This design was run with modified .lib files in place of the original ASAP7 PDK's. Gate delays, capacitances and power were changed (see the excerpt below), so these are not the results of the original ASAP7. The PDK's .lef, .gds and wire RC files are unchanged.

[src/rtl/s9234_par_frame_tx.sv]
// Parity-framed serial word transmitter (start, DATA_W bits LSB first, parity, stop); PAR_FRAME_TX_ERR_INJECT_EN adds err_inj to corrupt the sent parity bit.
// Latency: line goes low the cycle after accept; backpressure: tx_ready is high only while idle, so one word is in flight at a time.
module s9234_par_frame_tx #(
    parameter int DATA_W       = 8,
    parameter int ODD_PAR      = 0,
    parameter int CLKS_PER_BIT = 4,
    parameter int STOP_BITS    = 1
) (
    input  logic              CK,
    input  logic              RST_N,
    input  logic [DATA_W-1:0] tx_data,
    input  logic              tx_valid,
`ifdef PAR_FRAME_TX_ERR_INJECT_EN
    input  logic              err_inj,
`endif
    output logic              tx_ready,
    output logic              tx_line,
    output logic              busy,
    output logic              frame_done,
    output logic              par_bit
);

    localparam int CW = (CLKS_PER_BIT > 1) ? $clog2(CLKS_PER_BIT) : 1;
    localparam int BW = (DATA_W > 1) ? $clog2(DATA_W) : 1;

    typedef enum logic [2:0] {IDLE, START, DATA, PARITY, STOP} state_t;

    state_t            state, state_nxt;
    logic [CW-1:0]     cnt, cnt_nxt;
    logic [BW-1:0]     bit_idx, bit_nxt;
    logic              stop_idx, stop_nxt;
    logic [DATA_W-1:0] shreg, shreg_nxt;
    logic              inj_q, inj_nxt;
    logic              line_nxt, ready_nxt, busy_nxt, done_nxt, par_nxt;
    logic              bit_end;
    logic              par_new;

    assign bit_end = (cnt == CW'(CLKS_PER_BIT - 1));
    assign par_new = (^tx_data) ^ (ODD_PAR != 0);

    always_comb begin
        state_nxt = state;
        cnt_nxt   = cnt;
        bit_nxt   = bit_idx;
        stop_nxt  = stop_idx;
        shreg_nxt = shreg;
        inj_nxt   = inj_q;
        line_nxt  = tx_line;
        ready_nxt = tx_ready;
        busy_nxt  = busy;
        done_nxt  = 1'b0;
        par_nxt   = par_bit;

        if (state != IDLE) begin
            cnt_nxt = bit_end ? '0 : cnt + 1'b1;
        end

        case (state)
            IDLE: begin
                if (tx_valid && tx_ready) begin
                    shreg_nxt = tx_data;
                    par_nxt   = par_new;
`ifdef PAR_FRAME_TX_ERR_INJECT_EN
                    inj_nxt   = err_inj;
`else
                    inj_nxt   = 1'b0;
`endif
                    state_nxt = START;
                    cnt_nxt   = '0;
                    bit_nxt   = '0;
                    stop_nxt  = 1'b0;
                    line_nxt  = 1'b0;
                    ready_nxt = 1'b0;
                    busy_nxt  = 1'b1;
                end
            end
            START: begin
                if (bit_end) begin
                    state_nxt = DATA;
                    line_nxt  = shreg[0];
                end
            end
            DATA: begin
                if (bit_end) begin
                    shreg_nxt = shreg >> 1;
                    if (bit_idx == BW'(DATA_W - 1)) begin
                        state_nxt = PARITY;
                        line_nxt  = par_bit ^ inj_q;
                    end else begin
                        bit_nxt  = bit_idx + 1'b1;
                        line_nxt = shreg_nxt[0];
                    end
                end
            end
            PARITY: begin
                if (bit_end) begin
                    state_nxt = STOP;
                    line_nxt  = 1'b1;
                end
            end
            STOP: begin
                if (bit_end) begin
                    // each stop bit is a full bit period; the last one returns to idle
                    if (stop_idx == 1'(STOP_BITS - 1)) begin
                        state_nxt = IDLE;
                        done_nxt  = 1'b1;
                        ready_nxt = 1'b1;
                        busy_nxt  = 1'b0;
                    end else begin
                        stop_nxt = 1'b1;
                    end
                end
            end
            default: begin
                state_nxt = IDLE;
                line_nxt  = 1'b1;
                ready_nxt = 1'b1;
                busy_nxt  = 1'b0;
            end
        endcase
    end

    always_ff @(posedge CK or negedge RST_N) begin
        if (!RST_N) begin
            state      <= IDLE;
            cnt        <= '0;
            bit_idx    <= '0;
            stop_idx   <= 1'b0;
            shreg      <= '0;
            inj_q      <= 1'b0;
            tx_line    <= 1'b1;
            tx_ready   <= 1'b1;
            busy       <= 1'b0;
            frame_done <= 1'b0;
            par_bit    <= 1'b0;
        end else begin
            state      <= state_nxt;
            cnt        <= cnt_nxt;
            bit_idx    <= bit_nxt;
            stop_idx   <= stop_nxt;
            shreg      <= shreg_nxt;
            inj_q      <= inj_nxt;
            tx_line    <= line_nxt;
            tx_ready   <= ready_nxt;
            busy       <= busy_nxt;
            frame_done <= done_nxt;
            par_bit    <= par_nxt;
        end
    end

endmodule

[config.mk]
export PLATFORM = asap7
export DESIGN_NAME = s9234_par_frame_tx
export DESIGN_NICKNAME = d
export VERILOG_FILES = /design/src/rtl/s9234_par_frame_tx.sv
export SDC_FILE = /design/constraint.sdc
export NUM_CORES = 1
export LEC_CHECK = 0
export BUFFER_PORTS_ARGS = -buffer_cell BUFx2_ASAP7_75t_R
export CELL_PAD_IN_SITES_DETAIL_PLACEMENT = 1
export CELL_PAD_IN_SITES_GLOBAL_PLACEMENT = 1
export CORE_MARGIN = 1.5
export CORE_UTILIZATION = 52
export CORNER = WC
export CTS_BUF_LIST = BUFx8_ASAP7_75t_R
export DETAILED_ROUTE_END_ITERATION = 10
export GPL_TIMING_DRIVEN = 0
export PLACE_DENSITY_LB_ADDON = 0.15
export SETUP_SLACK_MARGIN = 30.0
export SLEW_MARGIN = 30
export SYNTH_ARGS = -nofsm -noshare
export SYNTH_HDL_FRONTEND = slang
export SYNTH_SLANG_ARGS = --single-unit
export WC_NLDM_LIB_FILES = /design/modified/asap7sc7p5t_AO_RVT_SS_nldm_211120.lib /design/modified/asap7sc7p5t_INVBUF_RVT_SS_nldm_220122.lib /design/modified/asap7sc7p5t_OA_RVT_SS_nldm_211120.lib /design/modified/asap7sc7p5t_SIMPLE_RVT_SS_nldm_211120.lib /design/modified/asap7sc7p5t_SEQ_RVT_SS_nldm_220123.lib
[constraint.sdc]
# times in ps, capacitances in fF
create_clock -name CK -period 380 [get_ports CK]
set_clock_uncertainty 15 [all_clocks]
set_input_delay 19 -clock CK [delete_from_list [all_inputs] [get_ports CK]]
set_output_delay 19 -clock CK [all_outputs]
set_load 0.5 [all_outputs]
[asap7_excerpts/config.mk]
# Some lines of asap7/config.mk
# A value set with ?= is a default, which the design's own settings replace.
export DONT_USE_CELLS          = *x1p*_ASAP7* *xp*_ASAP7*
export DONT_USE_CELLS          += SDF* ICG*
export PLACE_DENSITY ?= 0.60
export MIN_ROUTING_LAYER       ?= M2
export MIN_CLK_ROUTING_LAYER   ?= M4
export MAX_ROUTING_LAYER       ?= M7
[asap7_excerpts/tech.lef]
# Some lines of asap7/lef/asap7_tech_1x_201209.lef
LAYER M1
  TYPE ROUTING ;
  DIRECTION VERTICAL ;
  PITCH 0.036 ;
  WIDTH 0.018 ;
END M1
LAYER M2
  TYPE ROUTING ;
  DIRECTION HORIZONTAL ;
  WIDTH 0.018 ;
  PITCH 0.045 0.036 ;
END M2
LAYER M3
  TYPE ROUTING ;
  DIRECTION VERTICAL ;
  PITCH 0.036 ;
  WIDTH 0.018 ;
END M3
LAYER M4
  TYPE ROUTING ;
  DIRECTION HORIZONTAL ;
  PITCH 0.048 ;
  WIDTH 0.024 ;
END M4
LAYER M5
  TYPE ROUTING ;
  DIRECTION VERTICAL ;
  PITCH 0.048 ;
  WIDTH 0.024 ;
END M5
LAYER M6
  TYPE ROUTING ;
  DIRECTION HORIZONTAL ;
  PITCH 0.064 ;
  WIDTH 0.032 ;
END M6
LAYER M7
  TYPE ROUTING ;
  DIRECTION VERTICAL ;
  PITCH 0.064 ;
  WIDTH 0.032 ;
  TYPE ROUTING ;
  DIRECTION VERTICAL ;
END M7
# Some lines of asap7/lef/asap7sc7p5t_28_R_1x_220121a.lef
SITE asap7sc7p5t
  CLASS CORE ;
  SIZE 0.054 BY 0.270 ;
END asap7sc7p5t
[asap7_excerpts/setRC.tcl]
# Some lines of asap7/setRC.tcl
# kohm/um and fF/um, for estimates until the routed wires are extracted.
set_layer_rc -layer M2 -resistance 4.62311E-02 -capacitance 1.84542E-01
set_layer_rc -layer M3 -resistance 3.63251E-02 -capacitance 1.53955E-01
set_layer_rc -layer M4 -resistance 2.03083E-02 -capacitance 1.89434E-01
set_layer_rc -layer M5 -resistance 1.93005E-02 -capacitance 1.71593E-01
set_layer_rc -layer M6 -resistance 1.18619E-02 -capacitance 1.76146E-01
set_layer_rc -layer M7 -resistance 1.25311E-02 -capacitance 1.47030E-01
set_wire_rc -signal -resistance 3.23151E-02 -capacitance 1.73323E-01
set_wire_rc -clock -resistance 5.13971E-02 -capacitance 1.44549E-01
[asap7_excerpts/modified/cells.lib]
/* modified .lib (not the original values) */
/* Excerpt of the modified library that the flow read. It holds, for a selection of cell families,
   the type with the most total area after synthesis (run 1). Some cells of the worst setup path
   after layout (run 1) are included. Delay tables are given for some arcs of that path, cut to the
   rows and columns near its slews and loads. Of an arc's conditions, only those that set its delay
   on the path are kept. The other tables are samples, cut to their first index points. Units and
   nominal conditions, the same in each file, are given once. Other cells, attributes and tables are
   omitted. */
/* /design/modified/asap7sc7p5t_AO_RVT_SS_nldm_211120.lib (modified) */
library (asap7sc7p5t_AO_RVT_SS_nldm_211120) {
  delay_model : table_lookup;
  capacitive_load_unit (1,ff);
  leakage_power_unit : "1pW";
  time_unit : "1ps";
  voltage_unit : "1V";
  nom_voltage : 0.63;
  lu_table_template (delay_template_7x7_x1) {
    variable_1 : input_net_transition;
    variable_2 : total_output_net_capacitance;
  }
  power_lut_template (power_template_7x7_x1) {
    variable_1 : input_transition_time;
    variable_2 : total_output_net_capacitance;
  }
  cell (AO21x1_ASAP7_75t_R) {
    area : 0.08748;
    leakage_power () {
      value : 1499.84;
    }
    pin (Y) {
      direction : output;
      function : "(A1 * A2) + (B)";
      timing () {
        related_pin : "A1";
        timing_sense : positive_unate;
        timing_type : combinational;
        cell_rise (delay_template_7x7_x1) {
          index_1 ("5, 10");
          index_2 ("0.72, 1.44");
          values ( \
            "15.4542, 18.7427", \
            "16.245, 19.5355" \
          );
        }
      }
      internal_power () {
        related_pin : "B";
        when : "(!A1 * !A2)";
        rise_power (power_template_7x7_x1) {
          index_1 ("5, 10, 20");
          index_2 ("0.72, 1.44, 2.88");
          values ( \
            "0.106512, 0.110006, 0.112676", \
            "0.103427, 0.107056, 0.109979", \
            "0.097754, 0.100965, 0.104601" \
          );
        }
      }
    }
    pin (A1) {
      direction : input;
      capacitance : 0.370444;
    }
    pin (A2) {
      direction : input;
      capacitance : 0.380341;
    }
    pin (B) {
      direction : input;
      capacitance : 0.380982;
    }
  }
}
/* /design/modified/asap7sc7p5t_INVBUF_RVT_SS_nldm_220122.lib (modified) */
library (asap7sc7p5t_INVBUF_RVT_SS_nldm_211120) {
  lu_table_template (delay_template_7x7_x1) {
    variable_1 : input_net_transition;
    variable_2 : total_output_net_capacitance;
  }
  cell (BUFx6f_ASAP7_75t_R) {
    area : 0.1458;
    leakage_power () {
      value : 6562.94;
    }
    pin (Y) {
      direction : output;
      function : "A";
      timing () {
        related_pin : "A";
        timing_sense : positive_unate;
        timing_type : combinational;
        cell_fall (delay_template_7x7_x1) {
          index_1 ("10, 20, 40");
          index_2 ("2.88, 5.76, 11.52");
          values ( \
            "21.5263, 24.3466, 29.0928", \
            "24.487, 27.3636, 32.1624", \
            "30.3355, 33.2318, 38.0054" \
          );
        }
      }
    }
    pin (A) {
      direction : input;
      capacitance : 0.873007;
    }
  }
  cell (INVx1_ASAP7_75t_R) {
    area : 0.04374;
    leakage_power () {
      value : 876.876;
    }
    pin (Y) {
      direction : output;
      function : "!A";
      timing () {
        related_pin : "A";
        timing_sense : negative_unate;
        timing_type : combinational;
        cell_rise (delay_template_7x7_x1) {
          index_1 ("5, 10, 20");
          index_2 ("0.72, 1.44");
          values ( \
            "5.96162, 8.77398", \
            "7.0233, 9.85506", \
            "9.126, 12.0173" \
          );
        }
      }
    }
    pin (A) {
      direction : input;
      capacitance : 0.434075;
    }
  }
}
/* /design/modified/asap7sc7p5t_OA_RVT_SS_nldm_211120.lib (modified) */
library (asap7sc7p5t_OA_RVT_SS_nldm_211120) {
  lu_table_template (delay_template_7x7_x1) {
    variable_1 : input_net_transition;
    variable_2 : total_output_net_capacitance;
  }
  power_lut_template (power_template_7x7_x1) {
    variable_1 : input_transition_time;
    variable_2 : total_output_net_capacitance;
  }
  cell (OA211x2_ASAP7_75t_R) {
    area : 0.11664;
    pin (Y) {
      direction : output;
      function : "(A1 * B * C) + (A2 * B * C)";
      timing () {
        related_pin : "C";
        timing_sense : positive_unate;
        timing_type : combinational;
        when : "(A1 * A2 * B)";
        cell_fall (delay_template_7x7_x1) {
          index_1 ("40, 80, 160");
          index_2 ("1.44, 2.88");
          values ( \
            "49.4054, 53.9728", \
            "60.3971, 64.9069", \
            "79.6926, 84.5588" \
          );
        }
      }
    }
    pin (A1) {
      direction : input;
      capacitance : 0.380115;
    }
    pin (A2) {
      direction : input;
      capacitance : 0.404379;
    }
    pin (B) {
      direction : input;
      capacitance : 0.306551;
    }
    pin (C) {
      direction : input;
      capacitance : 0.315131;
    }
  }
  cell (OA21x2_ASAP7_75t_R) {
    area : 0.10206;
    leakage_power () {
      value : 3094.64;
    }
    pin (Y) {
      direction : output;
      function : "(A1 * B) + (A2 * B)";
      internal_power () {
        related_pin : "B";
        when : "(!A1 * A2)";
        rise_power (power_template_7x7_x1) {
          index_1 ("5, 10");
          index_2 ("1.44, 2.88");
          values ( \
            "0.262919, 0.274469", \
            "0.25924, 0.270383" \
          );
        }
      }
    }
    pin (A1) {
      direction : input;
      capacitance : 0.430924;
    }
    pin (A2) {
      direction : input;
      capacitance : 0.456056;
    }
    pin (B) {
      direction : input;
      capacitance : 0.446551;
    }
  }
  cell (OA22x2_ASAP7_75t_R) {
    area : 0.1458;
    pin (Y) {
      direction : output;
      function : "(A1 * B1) + (A1 * B2) + (A2 * B1) + (A2 * B2)";
      timing () {
        related_pin : "B2";
        timing_sense : positive_unate;
        timing_type : combinational;
        when : "(A1 * !A2 * !B1)";
        cell_fall (delay_template_7x7_x1) {
          index_1 ("10, 20");
          index_2 ("1.44, 2.88");
          values ( \
            "29.835, 33.9482", \
            "31.9274, 36.0361" \
          );
        }
      }
    }
    pin (A1) {
      direction : input;
      capacitance : 0.424628;
    }
    pin (A2) {
      direction : input;
      capacitance : 0.456674;
    }
    pin (B1) {
      direction : input;
      capacitance : 0.38703;
    }
    pin (B2) {
      direction : input;
      capacitance : 0.431206;
    }
  }
}
/* /design/modified/asap7sc7p5t_SIMPLE_RVT_SS_nldm_211120.lib (modified) */
library (asap7sc7p5t_SIMPLE_RVT_SS_nldm_211120) {
  lu_table_template (delay_template_7x7_x1) {
    variable_1 : input_net_transition;
    variable_2 : total_output_net_capacitance;
  }
  cell (AND2x2_ASAP7_75t_R) {
    area : 0.08748;
    leakage_power () {
      value : 1897.11;
    }
    pin (Y) {
      direction : output;
      function : "(A * B)";
      timing () {
        related_pin : "A";
        timing_sense : positive_unate;
        timing_type : combinational;
        cell_rise (delay_template_7x7_x1) {
          index_1 ("5, 10, 20");
          index_2 ("1.44, 2.88, 5.76");
          values ( \
            "20.3988, 24.4889, 31.693", \
            "21.4267, 25.5149, 32.7239", \
            "23.3151, 27.3905, 34.5974" \
          );
        }
      }
    }
    pin (A) {
      direction : input;
      capacitance : 0.384847;
    }
    pin (B) {
      direction : input;
      capacitance : 0.421734;
    }
  }
  cell (NAND2x1_ASAP7_75t_R) {
    area : 0.08748;
    leakage_power () {
      value : 1754.23;
    }
    pin (Y) {
      direction : output;
      function : "(!A) + (!B)";
    }
    pin (A) {
      direction : input;
      capacitance : 0.610433;
    }
    pin (B) {
      direction : input;
      capacitance : 0.610133;
    }
  }
  cell (NAND2x2_ASAP7_75t_R) {
    area : 0.1458;
    pin (Y) {
      direction : output;
      function : "(!A) + (!B)";
      timing () {
        related_pin : "B";
        timing_sense : negative_unate;
        timing_type : combinational;
        cell_rise (delay_template_7x7_x1) {
          index_1 ("5, 10, 20, 40");
          index_2 ("2.88, 5.76, 11.52");
          values ( \
            "9.25592, 14.26, 24.1102", \
            "10.1696, 15.1403, 25.0216", \
            "11.9229, 17.0107, 26.9168", \
            "15.6761, 20.9269, 30.777" \
          );
        }
      }
    }
    pin (A) {
      direction : input;
      capacitance : 1.18221;
    }
    pin (B) {
      direction : input;
      capacitance : 1.26123;
    }
  }
  cell (NOR2x1_ASAP7_75t_R) {
    area : 0.08748;
    pin (Y) {
      direction : output;
      function : "(!A * !B)";
      timing () {
        related_pin : "B";
        timing_sense : negative_unate;
        timing_type : combinational;
        cell_fall (delay_template_7x7_x1) {
          index_1 ("20, 40");
          index_2 ("2.88, 5.76");
          values ( \
            "19.5421, 29.9778", \
            "25.108, 35.554" \
          );
        }
      }
    }
    pin (A) {
      direction : input;
      capacitance : 0.911999;
    }
    pin (B) {
      direction : input;
      capacitance : 0.926984;
    }
  }
  cell (NOR3x1_ASAP7_75t_R) {
    area : 0.16038;
    leakage_power () {
      value : 1659.11;
    }
    pin (Y) {
      direction : output;
      function : "(!A * !B * !C)";
    }
    pin (A) {
      direction : input;
      capacitance : 1.19955;
    }
    pin (B) {
      direction : input;
      capacitance : 1.16279;
    }
    pin (C) {
      direction : input;
      capacitance : 1.11902;
    }
  }
  cell (OR3x1_ASAP7_75t_R) {
    area : 0.08748;
    leakage_power () {
      value : 1345.95;
    }
    pin (Y) {
      direction : output;
      function : "(A) + (B) + (C)";
      timing () {
        related_pin : "A";
        timing_sense : positive_unate;
        timing_type : combinational;
        cell_rise (delay_template_7x7_x1) {
          index_1 ("5, 10, 20");
          index_2 ("0.72, 1.44");
          values ( \
            "18.6733, 23.4039", \
            "20.3661, 25.12", \
            "23.7421, 28.4708" \
          );
        }
      }
    }
    pin (A) {
      direction : input;
      capacitance : 0.538195;
    }
    pin (B) {
      direction : input;
      capacitance : 0.500685;
    }
    pin (C) {
      direction : input;
      capacitance : 0.501196;
    }
  }
  cell (TIEHIx1_ASAP7_75t_R) {
    area : 0.04374;
    leakage_power () {
      value : 0.959242;
    }
    pin (H) {
      direction : output;
      function : "1";
    }
  }
  cell (XNOR2x2_ASAP7_75t_R) {
    area : 0.16038;
    leakage_power () {
      value : 4198.35;
    }
    pin (Y) {
      direction : output;
      function : "(A * B) + (!A * !B)";
      timing () {
        related_pin : "A";
        timing_sense : positive_unate;
        timing_type : combinational;
        when : "B";
        cell_rise (delay_template_7x7_x1) {
          index_1 ("5, 10");
          index_2 ("1.44, 2.88, 5.76");
          values ( \
            "28.3588, 33.5924, 42.6352", \
            "29.5357, 34.7712, 43.8148" \
          );
        }
      }
    }
    pin (A) {
      direction : input;
      capacitance : 0.649578;
    }
    pin (B) {
      direction : input;
      capacitance : 0.61833;
    }
  }
}
/* /design/modified/asap7sc7p5t_SEQ_RVT_SS_nldm_220123.lib (modified) */
library (asap7sc7p5t_SEQ_RVT_SS_nldm_220123) {
  lu_table_template (delay_template_7x7) {
    variable_1 : input_net_transition;
    variable_2 : total_output_net_capacitance;
  }
  power_lut_template (passive_power_template_7x1) {
    variable_1 : input_transition_time;
  }
  cell (DFFASRHQNx1_ASAP7_75t_R) {
    area : 0.37908;
    leakage_power () {
      value : 5806.37;
    }
    pin (QN) {
      direction : output;
      function : "IQN";
      timing () {
        related_pin : "CLK";
        timing_sense : non_unate;
        timing_type : rising_edge;
        cell_fall (delay_template_7x7) {
          index_1 ("10, 20, 40");
          index_2 ("0.72, 1.44");
          values ( \
            "57.5242, 64.0861", \
            "60.1153, 66.6608", \
            "64.949, 71.4938" \
          );
        }
      }
    }
    pin (CLK) {
      direction : input;
      capacitance : 0.355865;
      internal_power () {
        when : "(!D * !RESETN * !SETN * !QN)";
        rise_power (passive_power_template_7x1) {
          index_1 ("5, 10, 20");
          values ( \
            "0.248354, 0.246514, 0.243601" \
          );
        }
      }
    }
    pin (D) {
      direction : input;
      capacitance : 0.432805;
    }
    pin (RESETN) {
      direction : input;
      capacitance : 0.5773;
    }
    pin (SETN) {
      direction : input;
      capacitance : 0.841656;
    }
    ff (IQN,IQNN) {
      clear : "!SETN";
      clocked_on : "CLK";
      next_state : "!D";
      preset : "!RESETN";
    }
  }
}
Results with the modified .lib:
# Cells and area after synthesis (run 1), for the excerpt's cell types
[synth_cells_by_type]
columns = ["lib_cell", "count", "area_um2"]
rows = [
  ["DFFASRHQNx1", 21, 7.961],
  ["AO21x1", 13, 1.137],
  ["OA21x2", 9, 0.919],
  ["BUFx6f", 6, 0.875],
  ["INVx1", 20, 0.875],
  ["XNOR2x2", 5, 0.802],
  ["OR3x1", 9, 0.787],
  ["NAND2x1", 6, 0.525],
  ["AND2x2", 5, 0.437],
  ["OA211x2", 3, 0.350],
  ["NOR3x1", 2, 0.321],
  ["NOR2x1", 3, 0.262],
  ["NAND2x2", 1, 0.146],
  ["OA22x2", 1, 0.146],
  ["TIEHIx1", 1, 0.044],
  ["types not in the excerpt (17)", 36, 4.418],
  ["total", 141, 20.004],
]

# Worst setup path after layout (run 1), arc by arc
# With extracted wires. A load is pins plus wire; the timer also models wire resistance, so a delay can differ from the table's value at that load.
[layout_launch]
path_type = "register to register"
launch_clk_at_ps = 51.5
[layout_path_arcs]
columns = ["lib_cell", "pins", "edge_in_out", "wire_delay_in_ps", "in_slew_ps", "load_fF", "arc_delay_ps"]
rows = [
  ["DFFASRHQNx1", "CLK -> QN", "rise -> fall", 0.0, 18.2, 1.05, 62.6],
  ["BUFx6f", "A -> Y", "fall -> fall", 0.1, 27.3, 6.43, 29.9],
  ["NAND2x2", "B -> Y", "fall -> rise", 0.6, 16.0, 6.67, 17.6],
  ["NOR2x1", "B -> Y", "rise -> fall", 0.3, 31.2, 5.09, 30.3],
  ["OA211x2", "C -> Y", "fall -> fall", 0.6, 45.5, 0.65, 48.4],
  ["OA22x2", "B2 -> Y", "fall -> fall", 0.1, 14.8, 0.91, 29.3],
  ["BUFx6f", "A -> Y", "fall -> fall", 0.1, 11.5, 0.57, 19.7],
]
[layout_path_end]
arrival_time_ps = 290.9
required_ps = 412.5
slack_ps = 121.6

Results with the modified .lib:
==> impl_metrics.py, run 1 <==
metrics = {
    "synthesis": {
        "yosys_warnings": 1,
        "synth.distinct_cells": 32,
        "syn_inst": 141,
        "synthArstFlopShare": 1.00,
        "ys_seq_elements": 21,
        "netlist_area_sq_um": 20.0,
        "synthFlopType": "DFFASRHQNx1",
        "ys_seq_area_frac": 0.398,
        "syn_avg_cell_area_sq_um": 0.142,
    },
    "cts": {
        "numCtsBuffers": 3,
        "insertion_delay_ps": 52,
        "cts_setup_buffers": 0,
        "cts_tree": "built",
        "root_buffer": "BUFx8",
        "htreeDepth": 1,
        "clkTransAtPathRegs_ps": 18,
        "cts.sinks": 21,
        "clk_path_buf_depth": 2,
    },
    "place": {
        "placed_area_sq_um": 23.3,
        "dp.cells": 220,
        "dp_slack_ps": 124,
        "post-dp-hpwl_um": 296,
        "io_buffer_count": 15,
        "gp_congestion": 0.487,
    },
    "layout": {
        "instances_no_fill": 231,
        "drive_gt1_frac": 0.364,
        "nNetsFinal": 199,
        "antenna_cells": 0,
        "fin_util": 0.665,
        "finalInstanceArea_sq_um": 24.3,
        "area_delta_synth_final_pct": 21.6,
    },
    "floorplan": {
        "die_y_um": 9.20,
        "die_w_um": 9.20,
        "core_sq_um": 36.6,
        "die_area_sq_um": 84.7,
        "core.rowCount": 22,
        "initial_core_util": 0.547,
        "num_io_pins": 16,
    },
    "critical_path": {
        "critPathCaptureType": "flip-flop",
        "worstPathMaxFanout": 9,
        "path_class": "reg -> reg",
        "slowest_stage": "DFFASRHQNx1",
        "cpMostUsedCell": "BUFx6f",
        "crit_arrival_ps": 291,
        "cp.buffers_inverters": 2,
        "crit_chain": "BUFx6f > NAND2x2 > NOR2x1 > OA211x2 > OA22x2 > BUFx6f",
        "crit_required_ps": 413,
        "slowest_delay_ps": 63,
        "crit_family": "compound AO/OA/AOI/OAI gates",
        "start_kind": "flip-flop",
    },
    "timing": {
        "finalCriticalPeriod_ps": 258,
        "report.final.slew_viol_count": 0,
        "finalHoldViolCount": 0,
        "worst_slew_pin_slew_ps": 98.1,
        "setup_violations": 0,
        "timing.final.crit_share": 0.680,
        "relSlewSlack": 0.693,
        "tns_ps": 0,
        "timing.final.ws_setup_ps": 122,
        "rsz0062_at_grt": "false",
        "fmax_mhz": 3870,
    },
    "power_and_ir_drop": {
        "power_density_mw_per_mm2": 15400,
        "power.leakage_nw": 277,
        "irDropWorstVdd_mv": 4.96,
    },
    "job": {
        "drv_cap": 0,
    },
    "global_route": {
        "grt_pass1_vias": 1383,
        "grt_pass1_wl_um": 656,
        "grt_max_degree": 20,
        "grtUsageTotal": 0.0584,
        "gr-total-overflow": 0,
    },
    "drt": {
        "wirelength_um": 398,
        "drc_errors": 0,
        "avgRoutedWirePerCell_um": 1.72,
        "via_per_inst": 6.23,
        "ant_nets": 0,
        "vias": 1438,
        "drtIter0Drc": 44,
        "drt-pass1-iter-count": 2,
    },
    "outcome": {
        "status": "completed",
    },
    "min_path": {
        "hp-class": "in -> reg",
    },
}
-- metrics by stage --
stage	hold WS (ps)	total power, mW
2_1_floorplan	-26.0	0.307
3_3_place_gp	31.7	0.330
3_5_place_dp	33.6	0.335
4_1_cts	0.780	0.374
5_1_grt	2.90	0.386
6_report	1.35	0.374
-- synthesized netlist by cell type (2+ instances only) --
master / number / area, sq um
AND4x1: 2 / 0.204
BUFx6f: 6 / 0.875
AND2x2: 5 / 0.437
AOI21x1: 4 / 0.467
AO32x1: 4 / 0.467
OAI21x1: 4 / 0.467
OA21x2: 9 / 0.919
OR3x1: 9 / 0.787
NAND2x1: 6 / 0.525
AO22x1: 3 / 0.394
BUFx2: 7 / 0.510
OA211x2: 3 / 0.350
XOR2x2: 2 / 0.321
DFFASRHQNx1: 21 / 7.96
NOR2x1: 3 / 0.262
INVx1: 20 / 0.875
NOR3x1: 2 / 0.321
XNOR2x2: 5 / 0.802
AO21x1: 13 / 1.14
-- path summary, 6_finish.rpt --
kind                            start       end  slack [ps]  cells past startpoint
min reg2reg                  shreg[6]  shreg[6]          38                      1
max                          state[0]   tx_line         122                      6
min                        tx_data[5]  shreg[5]           1                      5
max in group asynchronous       RST_N  shreg[7]         277                      5
min in group asynchronous       RST_N  tx_ready          22                      5
max reg2reg                  state[0]   tx_line         122                      6
-- cells by family after synthesis --
kind of cell | synth area share
buffers and inverters | 0.117
other | 0.00219
AND/OR/NAND/NOR | 0.173
AO/OA/AOI/OAI | 0.245
flip-flops | 0.398
XOR/XNOR | 0.0649
-- per-layer routing --
metal  track usage  vias to the layer above  share of wire  routed length, um
M7               0                        -              0                  0
M6               0                        0              0                  0
M5          0.0186                        0          0.030                 12
M4          0.0137                       15          0.078                 31
M3           0.125                       75           0.53                211
M2           0.125                      807           0.36                142
M1               -                      541              -                  -
-- power by group --
group | switching, mW | internal [mW]
registers | 0.0135 | 0.101
clock network | 0.0138 | 0.0238
logic | 0.0792 | 0.143
total | 0.107 | 0.267
-- registers in the layout, summed over array words and instances, names as in the netlist --
| name | flops |
|---|---|
| bit_idx | 3 |
| busy | 1 |
| cnt | 2 |
| frame_done | 1 |
| par_bit | 1 |
| shreg | 8 |
| state | 3 |
| tx_line | 1 |
| tx_ready | 1 |
-- worst register-to-register path, stage by stage (launching register included) --
cell	delay, ps
DFFASRHQNx1	63
BUFx6f	30
NAND2x2	18
NOR2x1	31
OA211x2	49
OA22x2	29
BUFx6f	20
-- cells in the final DEF (no fill, tap or decap), types with 3 or more instances in the layout --
master	n
AND2x2	5
AO21x1	13
AO22x1	3
AO32x1	4
AOI21x1	4
BUFx2	29
BUFx6f	6
BUFx8	3
DFFASRHQNx1	21
INVx1	21
NAND2x1	6
NOR2x1	3
OA211x2	3
OA21x2	9
OAI21x1	4
OR3x1	9
TIEHIx1	21
XNOR2x2	5
-- final cells by class --
cell class                      instances  area, sq um
Buffer                                 14         1.47
Clock inverter                          1       0.0437
Tie cell                               21        0.919
Inverter                               20        0.875
Sequential cell                        21         7.96
Timing Repair Buffer                   22         1.60
Fill cell                             284         12.2
Clock buffer                            3        0.525
Multi-Input combinational cell         85         9.65
Tap cell                               44         1.28
-- what timing repair did --
| action | CTS | global route |
|---|---|---|
| endpoints found under the hold margin | 23 | 0 |
| hold buffers | 7 | 0 |
| resized for setup | 0 | 0 |
(Power assumes the default switching activity.)
==> inputs of run 2 (changes only) <==
- ABC_AREA: default -> 1
- CORE_UTILIZATION: 52 -> 49
- clock period: 380 -> 240 ps (I/O delays scaled with it)
Results with the modified .lib:
==> run 2 against run 1 <==
Compared with the run above:
- sequential power increased by 53%
- largest cell class unchanged
- die area rose by 21%
- clock power up 61%
- total power up 110%
- fmax rose by 17%
- utilization grew 4.0 points
- cell count increased by 42%
- sequential share of layout area shrank 9.1 points
- worst hold slack better by 2.1 ps
==> impl_metrics.py, run 2 <==
metrics = {
    "layout": {
        "multiInputGateArea_sq_um": 15.7,
        "drive_gt1_frac": 0.357,
        "nFillCells": 389,
        "area_delta_synth_final_pct": 35.7,
        "regMostFlops": "shreg",
        "fin_util": 0.706,
        "finalInstanceArea_sq_um": 33.7,
        "final_common_cell": "NAND2x1",
        "mostFrequentLayoutCells": "NAND2x1 (67), INVx1 (37), BUFx2 (28), NAND2x2 (24)",
        "reg_top3": "shreg: 8 flops, bit_idx: 3 flops, state: 3 flops",
        "seq_area_sq_um": 7.96,
        "largest_reg_flops": 8,
        "nNetsFinal": 289,
        "antenna_cells": 0,
    },
    "place": {
        "io_buffer_count": 15,
        "dp_slack_ps": -4.21,
        "post-dp-hpwl_um": 333,
        "placed_area_sq_um": 28.3,
        "gp_congestion": 0.533,
    },
    "synthesis": {
        "syn_inst": 202,
        "synth_commonest_cells": "NAND2x1 (75), INVx1 (42), DFFASRHQNx1 (21)",
        "yosys.area_share.simple": 0.482,
        "yosys.area.top_type_share": 0.320,
        "synth_comb_area_leader": "simple AND/OR/NAND/NOR gates",
        "synthFlopType": "DFFASRHQNx1",
        "synth.distinct_cells": 20,
        "synthAdderAreaFrac": 0,
        "yosysMostFrequentCell": "NAND2x1",
        "yosys_warnings": 1,
        "netlist_area_sq_um": 24.8,
        "yosysTopAreaCell": "DFFASRHQNx1",
        "synthArstFlopShare": 1.00,
        "syn_avg_cell_area_sq_um": 0.123,
        "ys_seq_elements": 21,
        "synth-compound-area-share": 0.0886,
        "synth.top_cells.by_area": "DFFASRHQNx1 (32%), NAND2x1 (26%), NAND3x1 (11%)",
        "synth-xor-area-share": 0.00646,
        "ys_seq_area_frac": 0.320,
    },
    "critical_path": {
        "slowest_stage": "DFFASRHQNx1",
        "cpMostUsedCell": "NAND2x2",
        "start_kind": "flip-flop",
        "path_class": "reg -> reg",
        "crit_required_ps": 257,
        "critPathCaptureType": "flip-flop",
        "crit_chain": "BUFx6f > NAND2x2 > INVx2 > NAND2x2 > NAND2x2 > INVx4 > BUFx12f > NAND3x1 > NAND2x2",
        "crit_arrival_ps": 238,
        "worstPathMaxFanout": 5,
        "slowest_delay_ps": 70,
    },
    "drt": {
        "drtIter0Drc": 7,
        "wirelength_um": 589,
        "drc_errors": 0,
        "via_per_inst": 5.60,
        "avgRoutedWirePerCell_um": 1.80,
        "vias": 1832,
        "drt-pass1-iter-count": 3,
        "ant_nets": 0,
    },
    "cts": {
        "htreeDepth": 1,
        "numCtsBuffers": 3,
        "root_buffer": "BUFx8",
        "cts_tree": "built",
        "clk_path_buf_depth": 2,
        "clkTransAtPathRegs_ps": 19,
        "insertion_delay_ps": 52,
        "cts.sinks": 21,
    },
    "timing": {
        "fmax_mhz": 4520,
        "timing.final.crit_share": 0.923,
        "report.final.slew_viol_count": 0,
        "finalHoldViolCount": 0,
        "timing.final.ws_setup_ps": 18.6,
        "relSlewSlack": 0.662,
        "rsz0062_at_grt": "true",
        "setup_violations": 0,
        "tns_ps": 0,
        "finalCriticalPeriod_ps": 221,
        "worst_slew_pin_slew_ps": 108,
        "fin_hold_ws_ps": 3.49,
    },
    "job": {
        "drv_cap": 0,
    },
    "global_route": {
        "grt_pass1_vias": 1877,
        "grt_max_degree": 22,
        "grtUsageTotal": 0.0730,
        "grt_pass1_wl_um": 938,
        "gr-total-overflow": 0,
    },
    "floorplan": {
        "num_io_pins": 16,
        "core.rowCount": 25,
        "die_y_um": 10.1,
        "initial_core_util": 0.520,
        "die_area_sq_um": 102,
        "core_sq_um": 47.7,
        "die_w_um": 10.1,
    },
    "power_and_ir_drop": {
        "irDropWorstVdd_mv": 5.55,
        "power.leakage_nw": 428,
        "power_density_mw_per_mm2": 23500,
    },
    "min_path": {
        "hp-class": "in -> async",
    },
    "outcome": {
        "status": "completed",
    },
}
[run 2: cell count changes in the layout (fill, tap and decap cells not counted), moves of 4 or more]
cell     previous run  this run
OR3x1               9         1
INVx2               0         6
AND2x2              5         0
OAI21x1             4        10
XNOR2x2             5         1
AO21x1             13         1
AO32x1              4         0
OA21x2              9         1
NAND3x2             1         7
BUFx3               1        18
INVx1              21        37
NAND2x1             6        67
NAND3x1             1        10
NAND2x2             1        24
[run 2: final timing paths]
path	start	endpoint	slack, ps	depth (start not counted)
setup / recovery	state[1]	shreg[4]	19	9
hold / removal	RST_N	bit_idx[2]	3	3
setup reg to reg	state[1]	shreg[4]	19	9
hold reg to reg	tx_ready	tx_ready	38	1
max in group asynchronous	RST_N	tx_ready	161	3
min in group CK	tx_data[0]	shreg[0]	4	6
[run 2: routing by layer]
layer  part of all wire  wire length, um  track usage
M2                 0.33              194        0.145
M3                 0.58              344        0.170
M4                0.065               38       0.0185
M5                0.020               12       0.0150
M6                    0                0            0
M7                    0                0            0
[run 2: cell families (layout without fill, tap and decap cells)]
| group | after synthesis | in the layout |
|---|---|---|
| AND/OR/NAND/NOR | 112 | 112 |
| buffers and inverters | 48 | 103 |
| flip-flops | 21 | 21 |
| AO/OA/AOI/OAI | 19 | 19 |
| other | 1 | 21 |
| XOR/XNOR | 1 | 1 |
[run 2: worst max-delay path: cells and delay by family (launching register included)]
kind | cells | cell delay, ps
buf+inv | 4 | 67
flops | 1 | 70
simple gates | 5 | 46
[run 2: cell type report]
| cell class | count | share of cell area |
|---|---|---|
| buffer | 2 | 0.0112 |
| multi-input combinational | 132 | 0.466 |
| clock buffer | 3 | 0.0156 |
| tie | 21 | 0.0272 |
| tap | 50 | 0.0433 |
| clock inverter | 1 | 0.00130 |
| timing repair buffer | 51 | 0.131 |
| inverter | 46 | 0.0675 |
| sequential | 21 | 0.236 |
[run 2: timing repair]
action                                  4_1_cts  5_1_grt
endpoints found under the hold margin        39        0
setup buffers                                17        5
endpoints found under the setup margin       17       18
pin swaps                                    22       12
gates cloned                                  1        0
hold buffers                                 13        0
resized for setup                            18        8
[run 2: per-stage QoR]
| step | cells | total power [mW] |
|---|---|---|
| after global routing | 327 | 0.824 |
| after detailed placement | 287 | 0.576 |
| after CTS | 322 | 0.753 |
| after floorplan | 222 | 0.525 |
| final | 327 | 0.793 |
| after global placement | 287 | 0.570 |
[run 2: report_power, final]
group / leakage [nW] / internal, mW / total (mW) / switching (mW)
logic: 349 / 0.285 / 0.559 / 0.273
registers: 67.4 / 0.151 / 0.174 / 0.0226
clock network: 11.9 / 0.0376 / 0.0606 / 0.0229
total: 428 / 0.474 / 0.793 / 0.319
==> inputs of run 3 (changes only) <==
- ABC_AREA: 1 -> default
- GPL_TIMING_DRIVEN: 0 -> default
Results with the modified .lib:
==> run 3 against run 2 <==
Compared with the run above:
- the run now ends with negative setup slack unresolved
- clock power increased by 5.6%
- global-route usage decreased by 0.16 points
- critical path depth decreased by 5
- combinational power decreased by 26%
- cell count decreased by 24%
- critical path type unchanged
- total power decreased by 16%
==> impl_metrics.py, run 3 (synthesis results as in run 1) <==
metrics = {
    "place": {
        "gp_congestion": 0.466,
        "dp.cells": 218,
        "io_buffer_count": 15,
        "placed_area_sq_um": 23.0,
        "post-dp-hpwl_um": 312,
        "dp_slack_ps": -2.22,
    },
    "timing": {
        "report.final.slew_viol_count": 0,
        "relSlewSlack": 0.664,
        "timing.final.crit_share": 1.03,
        "rsz0062_at_grt": "true",
        "fmax_mhz": 4060,
        "finalHoldViolCount": 0,
        "setup_violations": 9,
        "finalCriticalPeriod_ps": 246,
        "worst_slew_pin_slew_ps": 107,
        "tns_ps": -31.9,
        "timing.final.ws_setup_ps": -6.05,
    },
    "floorplan": {
        "die_y_um": 9.39,
        "die_area_sq_um": 88.2,
        "die_w_um": 9.39,
        "initial_core_util": 0.506,
        "core.rowCount": 23,
        "core_sq_um": 39.6,
        "num_io_pins": 16,
    },
    "cts": {
        "cts_tree": "built",
        "root_buffer": "BUFx8",
        "numCtsBuffers": 3,
        "clk_path_buf_depth": 2,
        "clkTransAtPathRegs_ps": 20,
        "insertion_delay_ps": 54,
        "htreeDepth": 1,
        "cts.sinks": 21,
    },
    "layout": {
        "antenna_cells": 0,
        "regMostFlops": "shreg",
        "final_common_cell": "BUFx2",
        "instances_no_fill": 249,
        "finalInstanceArea_sq_um": 26.6,
        "drive_gt1_frac": 0.438,
        "nNetsFinal": 215,
        "largest_reg_flops": 8,
        "reg_top3": "shreg: 8 flops, bit_idx: 3 flops, state: 3 flops",
        "mostFrequentLayoutCells": "BUFx2 (28), DFFASRHQNx1 (21), TIEHIx1 (21), INVx1 (20), BUFx3 (16)",
        "area_delta_synth_final_pct": 32.9,
        "fin_util": 0.672,
    },
    "critical_path": {
        "critPathCaptureType": "flip-flop",
        "slowest_delay_ps": 64,
        "start_kind": "flip-flop",
        "crit_arrival_ps": 265,
        "crit_required_ps": 259,
        "cp.buffers_inverters": 1,
        "rrSetupSlack_ps": -6,
        "worstPathMaxFanout": 6,
        "crit_family": "simple AND/OR/NAND/NOR gates",
        "slowest_stage": "DFFASRHQNx1",
        "crit_chain": "BUFx6f > OR3x1 > XOR2x2 > AND2x2",
        "path_class": "reg -> reg",
    },
    "min_path": {
        "hp-class": "in -> async",
    },
    "global_route": {
        "grt_pass1_wl_um": 788,
        "gr-total-overflow": 0,
        "grtUsageTotal": 0.0714,
        "grt_max_degree": 22,
        "grt_pass1_vias": 1506,
    },
    "drt": {
        "ant_nets": 0,
        "wirelength_um": 574,
        "avgRoutedWirePerCell_um": 2.31,
        "drt-pass1-iter-count": 2,
        "m2_length_um": 183,
        "m4_length_um": 55,
        "vias": 1663,
        "via_per_inst": 6.68,
        "wl_m3_um": 309,
        "drc_errors": 0,
        "drtIter0Drc": 20,
        "top_layer": "M5",
    },
    "power_and_ir_drop": {
        "irDropWorstVdd_mv": 7.39,
        "power_density_mw_per_mm2": 24900,
        "power.leakage_nw": 314,
    },
    "outcome": {
        "violations": "negative setup slack",
        "status": "finished, violations left",
    },
    "job": {
        "drv_cap": 0,
    },
}
[run 3: changes by cell type in the layout (fill, tap and decap cells not counted), sizes merged, moves of 5 or more]
| cell | change |
|---|---|
| NAND3 | -15 |
| OAI21 | -6 |
| NAND2 | -84 |
| XNOR2 | +5 |
| AND2 | +5 |
| INV | -26 |
| AO21 | +12 |
| OR3 | +8 |
| OA21 | +8 |
[run 3: layer usage]
metal	vias to the layer above	GRT usage
M7	-	0
M6	0	0
M5	0	0.0206
M4	25	0.0176
M3	130	0.154
M2	933	0.152
M1	575	-
[run 3: power breakdown]
part	switching [mW]	internal, mW
combinational	0.151	0.261
sequential	0.0283	0.159
clock	0.0252	0.0388
[run 3: tightest hold or removal path: cells and delay by family]
kind / cells / cell delay, ps
buf+inv: 3 / 89
[run 3: worst paths after layout]
check                              start  cells past startpoint        to
worst max-delay path            state[0]                      4  state[1]
worst min-delay path               RST_N                      3   par_bit
worst max register to register  state[0]                      4  state[1]
worst min register to register  shreg[6]                      1  shreg[6]
max in group asynchronous          RST_N                      3  tx_ready
min in group CK                 tx_valid                      4    cnt[0]
[run 3: through the flow]
step | total power [mW] | hold slack [ps]
after detailed placement | 0.520 | 23.7
after global placement | 0.510 | 23.6
final | 0.663 | 0.799
after global routing | 0.679 | 6.84
after floorplan | 0.503 | -33.0
after CTS | 0.627 | 2.58
[run 3: final cells by class]
cell class / count / area, sq um
clock buffers: 3 / 0.525
clock inverters: 1 / 0.0875
fillers: 306 / 13.0
inverters: 20 / 0.875
multi-input cells: 86 / 10.4
flip-flops and latches: 21 / 7.96
well taps: 46 / 1.34
tie cells: 21 / 0.919
repair buffers: 51 / 4.46
[run 3: timing repair]
item	in CTS	in global routing
setup endpoints to repair	20	20
setup buffers	8	4
pin swaps	6	14
endpoints found under the hold margin	32	0
resized for setup	4	3
hold buffers	12	0
cloned	2	1
